## src/rtl/id_ex_issue.sv

```systemverilog
// Decode-and-issue stage: decodes one instruction per cycle, reads the register file,
// detects load-use hazards and registers ALU operands plus control into the ID/EX register.
module id_ex_issue #(
  parameter int DATA_W = 16,
  parameter int REG_AW = 3
) (
  input  logic              clk,
  input  logic              reset,
  input  logic              if_valid,
  input  logic [15:0]       if_instr,
  input  logic              flush,
  input  logic              ex_hold,
  output logic [REG_AW-1:0] rf_raddr1,
  output logic [REG_AW-1:0] rf_raddr2,
  input  logic [DATA_W-1:0] rf_rdata1,
  input  logic [DATA_W-1:0] rf_rdata2,
  output logic              id_stall,
  output logic              ex_valid,
  output logic [1:0]        ex_aluop,
  output logic [DATA_W-1:0] ex_a,
  output logic [DATA_W-1:0] ex_b,
  output logic [DATA_W-1:0] ex_store_data,
  output logic [REG_AW-1:0] ex_rd,
  output logic              ex_reg_write,
  output logic              ex_mem_read,
  output logic              ex_mem_write,
  output logic              ex_branch,
  output logic              ex_illegal
);

  localparam logic [3:0] OP_R    = 4'b0000;
  localparam logic [3:0] OP_ANDI = 4'b0001;
  localparam logic [3:0] OP_ADDI = 4'b0010;
  localparam logic [3:0] OP_LW   = 4'b0011;
  localparam logic [3:0] OP_SW   = 4'b0100;
  localparam logic [3:0] OP_BEQ  = 4'b0101;
  localparam logic [3:0] OP_NOP  = 4'b0110;

  localparam logic [1:0] ALU_AND = 2'b00;
  localparam logic [1:0] ALU_ADD = 2'b01;
  localparam logic [1:0] ALU_SUB = 2'b10;

  logic [3:0]        op;
  logic [REG_AW-1:0] rd, rs1, rs2;
  logic [2:0]        func;
  logic [DATA_W-1:0] imm_ext;
  logic [DATA_W-1:0] rd1, rd2;

  assign op      = if_instr[15:12];
  assign rd      = if_instr[11:9];
  assign rs1     = if_instr[8:6];
  assign rs2     = if_instr[5:3];
  assign func    = if_instr[2:0];
  assign imm_ext = {{(DATA_W-6){if_instr[5]}}, if_instr[5:0]};

  // SW and BEQ need R[rd] as their second operand, so port 2 is steered to rd for them.
  assign rf_raddr1 = rs1;
  assign rf_raddr2 = (op == OP_SW || op == OP_BEQ) ? rd : rs2;
  assign rd1 = (rf_raddr1 == '0) ? '0 : rf_rdata1;
  assign rd2 = (rf_raddr2 == '0) ? '0 : rf_rdata2;

  logic              dec_legal;
  logic [1:0]        dec_aluop;
  logic [DATA_W-1:0] dec_a, dec_b, dec_store;
  logic              dec_rw, dec_mr, dec_mw, dec_br;
  logic              use_rs1, use_rs2, use_rd;

  always_comb begin
    dec_legal = 1'b0;
    dec_aluop = ALU_AND;
    dec_a     = '0;
    dec_b     = '0;
    dec_store = '0;
    dec_rw    = 1'b0;
    dec_mr    = 1'b0;
    dec_mw    = 1'b0;
    dec_br    = 1'b0;
    use_rs1   = 1'b0;
    use_rs2   = 1'b0;
    use_rd    = 1'b0;
    case (op)
      OP_R: begin
        use_rs1 = 1'b1;
        use_rs2 = 1'b1;
        dec_a   = rd1;
        dec_b   = rd2;
        dec_rw  = 1'b1;
        case (func)
          3'b000:  begin dec_legal = 1'b1; dec_aluop = ALU_AND; end
          3'b001:  begin dec_legal = 1'b1; dec_aluop = ALU_ADD; end
          3'b010:  begin dec_legal = 1'b1; dec_aluop = ALU_SUB; end
          default: dec_legal = 1'b0;
        endcase
      end
      OP_ANDI, OP_ADDI, OP_LW: begin
        dec_legal = 1'b1;
        use_rs1   = 1'b1;
        dec_aluop = (op == OP_ANDI) ? ALU_AND : ALU_ADD;
        dec_a     = rd1;
        dec_b     = imm_ext;
        dec_rw    = 1'b1;
        dec_mr    = (op == OP_LW);
      end
      OP_SW: begin
        dec_legal = 1'b1;
        use_rs1   = 1'b1;
        use_rd    = 1'b1;
        dec_aluop = ALU_ADD;
        dec_a     = rd1;
        dec_b     = imm_ext;
        dec_store = rd2;
        dec_mw    = 1'b1;
      end
      OP_BEQ: begin
        dec_legal = 1'b1;
        use_rs1   = 1'b1;
        use_rd    = 1'b1;
        dec_aluop = ALU_SUB;
        dec_a     = rd2;
        dec_b     = rd1;
        dec_br    = 1'b1;
      end
      OP_NOP:  dec_legal = 1'b1;
      default: dec_legal = 1'b0;
    endcase
  end

  // Only a load still sitting in ID/EX can hand a stale value to the next instruction.
  logic hazard;
  assign hazard = if_valid & ex_valid & ex_mem_read & (ex_rd != '0) &
                  ((use_rs1 & (rs1 == ex_rd)) |
                   (use_rs2 & (rs2 == ex_rd)) |
                   (use_rd  & (rd  == ex_rd)));

  assign id_stall = ex_hold | (hazard & ~flush);

  always_ff @(posedge clk) begin
    if (reset || flush || (!ex_hold && (hazard || !if_valid))) begin
      ex_valid      <= 1'b0;
      ex_aluop      <= '0;
      ex_a          <= '0;
      ex_b          <= '0;
      ex_store_data <= '0;
      ex_rd         <= '0;
      ex_reg_write  <= 1'b0;
      ex_mem_read   <= 1'b0;
      ex_mem_write  <= 1'b0;
      ex_branch     <= 1'b0;
      ex_illegal    <= 1'b0;
    end else if (!ex_hold) begin
      // An illegal instruction is consumed but issues as a flagged bubble.
      ex_valid      <= dec_legal;
      ex_aluop      <= dec_legal ? dec_aluop : '0;
      ex_a          <= dec_legal ? dec_a : '0;
      ex_b          <= dec_legal ? dec_b : '0;
      ex_store_data <= dec_legal ? dec_store : '0;
      ex_rd         <= dec_legal ? rd : '0;
      ex_reg_write  <= dec_legal & dec_rw;
      ex_mem_read   <= dec_legal & dec_mr;
      ex_mem_write  <= dec_legal & dec_mw;
      ex_branch     <= dec_legal & dec_br;
      ex_illegal    <= ~dec_legal;
    end
  end

endmodule
```

## config.mk

```make
export PLATFORM = ihp-sg13g2
export DESIGN_NAME = id_ex_issue
export DESIGN_NICKNAME = d
export VERILOG_FILES = /design/src/rtl/id_ex_issue.sv
export SDC_FILE = /design/constraint.sdc
export NUM_CORES = 1
export LEC_CHECK = 0
export ABC_AREA = 1
export BUFFER_PORTS_ARGS = -buffer_cell sg13g2_buf_2
export CAP_MARGIN = 20
export CORE_AREA = 20 20 107 196
export CTS_CLUSTER_SIZE = 7
export DETAILED_ROUTE_END_ITERATION = 10
export DIE_AREA = 0 0 127 216
export PLACE_DENSITY = 0.73
export SYNTH_ARGS = -nofsm -noshare
export SYNTH_HDL_FRONTEND = slang
export SYNTH_SLANG_ARGS = --single-unit
```

## constraint.sdc

```tcl
create_clock -name clk -period 1.4 [get_ports clk]
set_input_delay 0.28 -clock clk [delete_from_list [all_inputs] [get_ports clk]]
set_output_delay 0.28 -clock clk [all_outputs]
set_load 0.05 [all_outputs]
```

==> results of run 1 <==
[layer usage]
metal / share of wire (%) / up-vias
Metal3: 40 / 131
Metal1: - / 2029
Metal5: 0 / -
Metal4: 5.0 / 0
Metal2: 55 / 1759
[registers in the layout, summed over array words and instances (netlist names)]
register and flops:
ex_b 16, ex_valid 1, ex_illegal 1, ex_reg_write 1
ex_mem_read 1, ex_rd 3, ex_branch 1, ex_mem_write 1
ex_a 16, ex_aluop 2, ex_store_data 16
[kinds of logic (layout without fill, tap and decap cells)]
family	count (synthesis)	after routing	share of synthesized area [%]
simple gates	257	257	30.8
buf+inv	88	267	14.2
compound gates	79	79	12.1
flops	59	59	40.9
xor+xnor	9	9	1.85
other cells	1	59	0.103
[cell type report]
class                      instances  share of cell area [%]
clock buffer                      27                    8.67
inverter                          48                    2.78
sequential                        59                    30.6
tie                               59                    4.52
multi-input combinational        345                    33.6
clock inverter                     5                   0.287
timing repair buffer             187                    19.6
[worst max-delay path by stage]
stage,cells past startpoint,from,endpoint,slack (ns)
floorplan,7,if_instr[13],id_stall,0.05
global placement,13,if_instr[13],ex_a[7]$_SDFFE_PP0N_,-0.01
detailed placement,13,if_instr[13],ex_b[10]$_SDFFE_PP0N_,-0.15
CTS,7,ex_rd[2]$_SDFFE_PP0N_,id_stall,-0.03
global route,7,ex_rd[1]$_SDFFE_PP0N_,id_stall,-0.09
finish,7,ex_rd[2]$_SDFFE_PP0N_,id_stall,-0.02
[layout by cell type (no fill, tap or decap), types with 2 or more instances in the layout]
master / synthesis / routed
xor2_1: 9 / 9
nor3_1: 2 / 2
tiehi: 1 / 59
a22oi_1: 35 / 35
and2_1: 17 / 17
o21ai_1: 6 / 6
buf_8: 13 / 16
buf_2: 8 / 120
a21oi_1: 24 / 24
dfrbpq_1: 59 / 56
nor3_2: 2 / 2
nor2_2: 30 / 33
buf_16: 5 / 16
buf_4: 5 / 5
nand2_1: 89 / 87
nor2_1: 43 / 40
a21oi_2: 14 / 14
nand2b_1: 3 / 3
nand3_1: 40 / 40
inv_1: 47 / 52
nand2_2: 10 / 12
buf_1: 9 / 57
nor2b_1: 20 / 20
dfrbpq_2: 0 / 3
[power groups by stage]
stage               combinational (mW)  clock, mW  sequential (mW)
CTS                              0.466       2.50             2.30
detailed placement               0.463          0             2.32
global route                     0.514       2.57             2.30
global placement                 0.456          0             2.32
finish                           0.473       2.47             2.30
floorplan                        0.305          0             2.34
[cells in the mapped netlist]
master / n / area (sq um)
nor2_1: 43 / 312
nor3_2: 2 / 32.7
o21ai_1: 6 / 54.4
nor3_1: 2 / 18.1
buf_1: 9 / 65.3
nand2_1: 89 / 646
tiehi: 1 / 7.26
buf_16: 5 / 227
xor2_1: 9 / 131
a21oi_1: 24 / 218
a22oi_1: 35 / 380
buf_8: 13 / 307
inv_1: 47 / 256
nand2b_1: 3 / 27.2
and2_1: 17 / 154
inv_2: 1 / 7.26
nand2_2: 10 / 109
nand3_1: 40 / 363
buf_2: 8 / 72.6
dfrbpq_1: 59 / 2890
nand4_1: 1 / 10.9
nor2_2: 30 / 327
nor2b_1: 20 / 181
buf_4: 5 / 72.6
a21oi_2: 14 / 203
[worst max-delay path: stages, from the launching register on]
cell      delay (ns)
dfrbpq_2        0.23
xor2_1          0.11
nor2_1          0.09
nand2_2         0.06
nand3_1         0.06
nand2_2         0.05
o21ai_1         0.10
buf_4           0.15
[stage by stage]
| step | setup WS [ns] | TNS [ns] | utilization (%) | std cells |
|---|---|---|---|---|
| CTS | -0.0349 | -0.0349 | 64.4 | 730 |
| detailed placement | -0.147 | -2.54 | 58.4 | 695 |
| global route | -0.0907 | -0.0920 | 64.5 | 730 |
| finish | -0.0215 | -0.0215 | 64.5 | 730 |
| floorplan | 0.0470 | 0 | - | 551 |
| global placement | -0.0130 | -0.0595 | 58.4 | 694 |
[repair_timing]
item                       4_1_cts  5_1_grt
pin swaps                        5        2
gates cloned                     0        0
hold endpoints to repair         0        0
gates resized for setup          2        4
setup buffers                    3        1
setup endpoints to repair        1       48
==> flow_metrics.env, run 1 <==
export IMPL_status="finished with violations"
export IMPL_violations="max-fanout violations, negative setup slack"
export IMPL_hold_ws_ns=0.207
export IMPL_yosysWarnings=1
export IMPL_die_w_um=127
export IMPL_syn_inst=493
export IMPL_firstDrtPassIters=4
export IMPL_layout_setup_ws_ns=-0.0215
export IMPL_final_fill_count=805
export IMPL_postLayoutCellArea_sq_um=9480
export IMPL_rsz0062_at_grt="yes"
export IMPL_io_pins=119
export IMPL_coreArea_sq_um=14700
export IMPL_power_switching_uw=961
export IMPL_synth_area_sq_um=7070
export IMPL_drive_gt1_share_pct=30.4
export IMPL_grt_max_degree=17
export IMPL_worstPathMaxFanout=6
export IMPL_route_metal3_wl_um=7330
export IMPL_seqCellArea_sq_um=2900
export IMPL_top_usage_layer="Metal2"
export IMPL_worstSetupPathType="reg2out"
export IMPL_clk_path_buf_depth=2
export IMPL_cp_arrival_ns=1.14
export IMPL_die_height_um=216
export IMPL_use_metal4_pct=0.266
export IMPL_grt_overflow=0
export IMPL_cts_sinks=59
export IMPL_grt_pass1_vias=3943
export IMPL_p_total_mw=5.25
export IMPL_drt_wl_total_um=18200
export IMPL_internal_power_mw=4.28
export IMPL_clock_latency_ns=0.29
export IMPL_htree_levels=4
export IMPL_grt_pass1_wl_um=27500
export IMPL_root_buffer="buf_8"
export IMPL_pwr_density_cell_nw_per_um2=553
export IMPL_metal2_usage_pct=25.2
export IMPL_drv_fanout=1
export IMPL_sw_frac_of_total_pct=18.3
export IMPL_worst_pin_slew_ns=0.345
export IMPL_finalCritPeriodShare_pct=102
export IMPL_n_antenna_cell=0
export IMPL_power_share_clock_pct=47.0
export IMPL_hold_violations=0
export IMPL_holdPathStages=3
export IMPL_end_kind="output pin"
export IMPL_initial_core_util_pct=48.1
export IMPL_r2r_cells=12
export IMPL_ir_drop_v=0.00980
export IMPL_power_frac_comb_pct=9.0
export IMPL_antenna_left=0
export IMPL_p_seq_share_pct=43.9
export IMPL_grt_usage_pct=9.31
export IMPL_yosysUniqueCellTypes=25
export IMPL_tap_cells=0
export IMPL_place_gp_congestion=0.601
export IMPL_ys_ff_latch=59
export IMPL_area_delta_synth_final_pct=34.0
export IMPL_routed_via_density=5.37
export IMPL_drt_iter0_markers=200
export IMPL_hp_class="in2reg"
export IMPL_ff2ff_setup_slack_ns=0.07
export IMPL_multiInputGateArea_sq_um=3190
export IMPL_clk_pin_slew_ns=0.03
export IMPL_wl_metal2_um=10000
export IMPL_syn_avg_cell_area_sq_um=14.3
export IMPL_crit_reg2reg_launch="ex_rd[0]$_SDFFE_PP0N_"
export IMPL_power_leakage_nw=383
export IMPL_post_dp_hpwl_um=15200
export IMPL_clock_skew_ns=0.0100
export IMPL_max_cap_violations=0
export IMPL_whs_endpoint="ex_rd[0]$_SDFFE_PP0N_"
export IMPL_port_buffers=118
export IMPL_dr_total_vias=3919
export IMPL_cp_required_ns=1.12
export IMPL_cts_tree="done"
export IMPL_r2r_end="ex_a[1]$_SDFFE_PP0N_"
export IMPL_hold_start="if_instr[9]"
export IMPL_wire_per_inst_um=25.0
export IMPL_maxClockFrequency_mhz=703
export IMPL_row_count=45
export IMPL_seq_area_frac_synth_pct=40.9
export IMPL_period_needed_ns=1.42
export IMPL_numCtsBuffers=17
export IMPL_metal3_usage_pct=13.0
export IMPL_slew_limit_headroom_pct=86.3
export IMPL_grt_antenna_before_repair=0
export IMPL_drc=0
export IMPL_num_nets_final=770
export IMPL_dieArea_sq_um=27400
export IMPL_wl_metal4_um=913
export IMPL_placed_area_sq_um=8580
export IMPL_start_kind="register"
export IMPL_final_max_slew_viol_count=0
export IMPL_ctsHoldBuffers=0
export IMPL_finalSetupViolations=1
No activity file was read; power rests on OpenSTA's default activity.
==> run 2, diff against run 1 <==
Settings changed: CORE_AREA 20 20 107 196 to 20 20 143 146, CTS_BUF_LIST set to sg13g2_buf_4 sg13g2_buf_8 sg13g2_buf_16, DIE_AREA 0 0 127 216 to 0 0 163 166.
==> flow_metrics.env, run 2 (synthesis gave the netlist of run 1 again) <==
export IMPL_hp_class="in2reg"
export IMPL_final_fill_count=818
export IMPL_ir_drop_v=0.0133
export IMPL_start_kind="register"
export IMPL_endpoint="id_stall"
export IMPL_die_height_um=166
export IMPL_ff2ff_setup_slack_ns=0.06
export IMPL_grt_pass1_wl_um=27500
export IMPL_post_dp_hpwl_um=14500
export IMPL_root_buffer="buf_4"
export IMPL_metal3_usage_pct=13.8
export IMPL_clock_latency_ns=0.46
export IMPL_clk_path_buf_depth=2
export IMPL_status="finished with violations"
export IMPL_port_buffers=118
export IMPL_place_ws_ns=-0.0683
export IMPL_finalCritPeriodShare_pct=113
export IMPL_cp_required_ns=1.12
export IMPL_dp_cells=695
export IMPL_wl_metal4_um=875
export IMPL_pwr_density_cell_nw_per_um2=549
export IMPL_r2r_end="ex_rd[1]$_SDFFE_PP0N_"
export IMPL_htree_levels=4
export IMPL_initial_core_util_pct=47.8
export IMPL_io_pins=119
export IMPL_use_metal4_pct=0.0494
export IMPL_placed_area_sq_um=8630
export IMPL_power_leakage_nw=386
export IMPL_grt_antenna_before_repair=0
export IMPL_grt_usage_pct=9.04
export IMPL_final_common_cell="buf_2"
export IMPL_metal2_usage_pct=23.3
export IMPL_clock_skew_ns=0.00833
export IMPL_grt_max_degree=17
export IMPL_seqCellArea_sq_um=2900
export IMPL_drt_iter0_markers=214
export IMPL_dieArea_sq_um=27100
export IMPL_area_delta_synth_final_pct=34.8
export IMPL_period_needed_ns=1.59
export IMPL_multiInputGateArea_sq_um=3180
export IMPL_die_w_um=163
export IMPL_drt_wl_total_um=17900
export IMPL_n_antenna_cell=0
export IMPL_clk_pin_slew_ns=0.03
export IMPL_reg_top3="ex_a x16, ex_b x16, ex_store_data x16"
export IMPL_numCtsBuffers=17
export IMPL_drive_gt1_share_pct=31.0
export IMPL_postLayoutCellArea_sq_um=9530
export IMPL_max_cap_violations=0
export IMPL_wl_metal2_um=9360
export IMPL_drc=0
export IMPL_final_max_slew_viol_count=0
export IMPL_crit_reg2reg_launch="ex_rd[0]$_SDFFE_PP0N_"
export IMPL_rsz0062_at_grt="yes"
export IMPL_cts_sinks=59
export IMPL_layout_setup_ws_ns=-0.186
export IMPL_fin_cells=735
export IMPL_wire_per_inst_um=24.3
export IMPL_maxClockFrequency_mhz=630
export IMPL_num_nets_final=777
export IMPL_coreArea_sq_um=14800
export IMPL_top_usage_layer="Metal2"
export IMPL_firstDrtPassIters=4
export IMPL_routed_via_density=5.27
export IMPL_hold_violations=0
export IMPL_grt_overflow=0
export IMPL_cts_tree="done"
export IMPL_ctsHoldBuffers=0
export IMPL_route_metal3_wl_um=7660
export IMPL_worstPathMaxFanout=6
export IMPL_slew_limit_headroom_pct=85.5
export IMPL_end_kind="output pin"
export IMPL_drv_fanout=1
export IMPL_violations="max-fanout violations, negative setup slack"
export IMPL_final_cell_mix="buf_2 (125), nand2_1 (88), inv_1 (60)"
export IMPL_worstSetupPathType="reg2out"
export IMPL_worst_pin_slew_ns=0.364
export IMPL_r2r_cells=13
export IMPL_postLayoutCoreUtil_pct=64.4
export IMPL_worstSetupStartpoint="ex_rd[0]$_SDFFE_PP0N_"
export IMPL_tap_cells=0
export IMPL_dr_total_vias=3875
export IMPL_cp_arrival_ns=1.31
export IMPL_antenna_left=0
export IMPL_place_gp_congestion=0.580
export IMPL_finalSetupViolations=1
export IMPL_grt_pass1_vias=4060
export IMPL_row_count=32
-- run 2: what timing repair did --
item                                    4_1_cts  5_1_grt
setup buffers                                 4        7
gates resized for setup                       1        4
pin swaps                                     5        8
endpoints found under the setup margin        1        4
-- run 2: worst max-delay path: stages, from the launching register on --
cell      delay, ns
dfrbpq_2       0.22
xor2_1         0.12
nor2_1         0.07
nand2_1        0.06
nand3_1        0.06
nand2_2        0.06
o21ai_1        0.11
buf_4          0.15
-- run 2: stage by stage --
stage                     hold slack [ns]  total power, mW  setup TNS, ns
final                              0.0562             5.24         -0.186
after global routing               0.0352             5.41         -0.247
after CTS                          0.0227             5.27         -0.176
after detailed placement            0.324             2.79          -1.12
after global placement              0.318             2.78              0
after floorplan                     0.403             2.65              0
-- run 2: layer usage --
| layer | vias up | part of all wire, % |
|---|---|---|
| Metal1 | 2042 | - |
| Metal2 | 1702 | 52 |
| Metal3 | 131 | 43 |
| Metal4 | 0 | 4.9 |
| Metal5 | - | 0 |
-- run 2: worst min-delay path by stage --
stage	slack [ns]	endpoint	from	cells after the start
5_1_grt	0.04	ex_rd[0]$_SDFFE_PP0N_	if_instr[9]	3
2_1_floorplan	0.40	ex_rd[0]$_SDFFE_PP0N_	if_instr[9]	2
3_5_place_dp	0.32	ex_aluop[0]$_SDFFE_PP0N_	ex_aluop[0]$_SDFFE_PP0N_	2
3_3_place_gp	0.32	ex_aluop[0]$_SDFFE_PP0N_	ex_aluop[0]$_SDFFE_PP0N_	2
4_1_cts	0.02	ex_rd[0]$_SDFFE_PP0N_	if_instr[9]	3
6_report	0.06	ex_rd[0]$_SDFFE_PP0N_	if_instr[9]	3
-- run 2: power breakdown --
part           switching (mW)  internal [mW]
clock                   0.688           1.77
combinational           0.283          0.196
sequential            0.00507           2.29
-- run 2: final cells by class --
type	count	area share, %
clock inverter	13	0.742
inverter	48	2.76
clock buffer	17	7.77
tie	59	4.49
multi-input combinational	345	33.3
sequential	59	30.4
timing repair buffer	194	20.5
==> run 3, diff against run 2 <==
Settings changed: CORE_AREA 20 20 143 146 to 18 18 141 144, DIE_AREA 0 0 163 166 to 0 0 159 162.
==> flow_metrics.env, run 3 (synthesis gave the netlist of run 1 again) <==
export IMPL_clk_path_buf_depth=2
export IMPL_hp_class="in2reg"
export IMPL_maxClockFrequency_mhz=636
export IMPL_final_max_slew_viol_count=0
export IMPL_wl_metal2_um=9750
export IMPL_num_nets_final=779
export IMPL_coreArea_sq_um=15300
export IMPL_clk_pin_slew_ns=0.03
export IMPL_grt_max_degree=17
export IMPL_pwr_density_cell_nw_per_um2=536
export IMPL_grt_pass1_wl_um=27200
export IMPL_row_count=33
export IMPL_postLayoutCellArea_sq_um=9820
export IMPL_grt_antenna_before_repair=0
export IMPL_dieArea_sq_um=25800
export IMPL_grt_usage_pct=9.46
export IMPL_cp_required_ns=1.12
export IMPL_clock_latency_ns=0.46
export IMPL_status="finished with violations"
export IMPL_cp_top_family="simple AND/OR/NAND/NOR gates"
export IMPL_period_needed_ns=1.57
export IMPL_tap_cells=0
export IMPL_fin_cells=739
export IMPL_path_cells="xor2_1 -> nor2_1 -> nand2_1 -> nand3_1 -> nand2_2 -> o21ai_1 -> buf_4"
export IMPL_worst_pin_slew_ns=0.354
export IMPL_drt_wl_total_um=17800
export IMPL_grt_pass1_vias=4052
export IMPL_worstSetupPathType="reg2out"
export IMPL_drc=0
export IMPL_drive_gt1_share_pct=34.6
export IMPL_ir_drop_v=0.0150
export IMPL_finalSetupViolations=1
export IMPL_reg_top3="ex_a x16, ex_b x16, ex_store_data x16"
export IMPL_violations="max-fanout violations, negative setup slack"
export IMPL_dp_cells=695
export IMPL_post_dp_hpwl_um=14200
export IMPL_firstDrtPassIters=4
export IMPL_routed_via_density=5.37
export IMPL_power_leakage_nw=407
export IMPL_cp_arrival_ns=1.29
export IMPL_drt_iter0_markers=219
export IMPL_finalCritPeriodShare_pct=112
export IMPL_layout_setup_ws_ns=-0.171
export IMPL_n_antenna_cell=0
export IMPL_htree_levels=4
export IMPL_dr_total_vias=3968
export IMPL_max_cap_violations=0
export IMPL_cpMaxStageDelayCell="dfrbpq_2"
export IMPL_cts_sinks=59
export IMPL_root_buffer="buf_4"
export IMPL_die_w_um=159
export IMPL_worstPathMaxFanout=6
export IMPL_place_gp_congestion=0.579
export IMPL_hold_violations=0
export IMPL_die_height_um=162
export IMPL_cts_tree="done"
export IMPL_drv_fanout=1
export IMPL_route_metal3_wl_um=7240
export IMPL_area_delta_synth_final_pct=38.9
export IMPL_antenna_left=0
export IMPL_slew_limit_headroom_pct=85.9
export IMPL_final_common_cell="buf_2"
export IMPL_end_kind="output pin"
export IMPL_wl_metal4_um=771
export IMPL_io_pins=119
export IMPL_numCtsBuffers=17
export IMPL_wire_per_inst_um=24.1
export IMPL_placed_area_sq_um=8610
export IMPL_final_cell_mix="buf_2 (130), nand2_1 (88), inv_1 (62)"
export IMPL_initial_core_util_pct=46.3
export IMPL_start_kind="register"
export IMPL_clock_skew_ns=0.0139
export IMPL_grt_overflow=0
export IMPL_port_buffers=118
export IMPL_critical_path_max_stage_delay_ns=0.22
export IMPL_hold_ws_ns=0.0666
export IMPL_path_buf_inv=1
export IMPL_rsz0062_at_grt="yes"
run 3: repair_timing:
item | 4_1_cts | 5_1_grt
pin swaps | 7 | 11
hold buffers | 0 | 0
gates cloned | 0 | 0
resized for setup | 10 | 34
setup buffers | 7 | 9
setup endpoints to repair | 1 | 60
run 3: worst paths after layout:
kind	startpoint	endpoint	slack (ns)	depth (start not counted)
hold / removal	if_instr[9]	ex_rd[0]$_SDFFE_PP0N_	0.07	3
hold reg to reg	ex_aluop[0]$_SDFFE_PP0N_	ex_aluop[0]$_SDFFE_PP0N_	0.34	2
setup reg to reg	ex_rd[1]$_SDFFE_PP0N_	ex_store_data[14]$_SDFFE_PP0N_	0.07	13
setup / recovery	ex_rd[1]$_SDFFE_PP0N_	id_stall	-0.17	7
run 3: area by class of cell:
type                            instances  area [sq um]
Timing Repair Buffer                  196          2160
Sequential cell                        59          2900
Fill cell                             821          5440
Clock inverter                         15          81.6
Multi-Input combinational cell        345          3260
Clock buffer                           17           740
Tie cell                               59           428
Inverter                               48           263
run 3: worst reg2reg max path, stage by stage (launching register included):
cell      delay [ns]
dfrbpq_2        0.23
xor2_1          0.14
nor2_1          0.05
nand2_1         0.04
nand3_1         0.10
nand2_2         0.05
buf_1           0.07
buf_2           0.07
nand2_2         0.04
nand2_2         0.03
nand2_2         0.12
buf_8           0.14
buf_16          0.09
nor2_2          0.05
run 3: layer usage:
| layer | vias to the layer above | track usage, % | part of all wire, % |
|---|---|---|---|
| Metal1 | 2043 | - | - |
| Metal2 | 1785 | 25.6 | 55 |
| Metal3 | 132 | 13.7 | 41 |
| Metal4 | 8 | 0.143 | 4.3 |
| Metal5 | - | 0 | 0.10 |
run 3: where the power goes:
| part | internal, mW | switching (mW) | total (mW) |
|---|---|---|---|
| Clock | 1.78 | 0.678 | 2.46 |
| Sequential | 2.29 | 0.00540 | 2.30 |
| Combinational | 0.220 | 0.297 | 0.516 |
run 3: through the flow:
stage | setup WS (ns) | power (mW) | TNS [ns] | util (%)
2_1_floorplan | 0.0470 | 2.65 | 0 | -
3_3_place_gp | 0.0341 | 2.78 | 0 | 56.4
3_5_place_dp | -0.0219 | 2.79 | -0.0923 | 56.4
4_1_cts | -0.157 | 5.26 | -3.09 | 62.4
5_1_grt | -0.273 | 5.45 | -0.581 | 64.3
6_report | -0.171 | 5.27 | -0.171 | 64.3
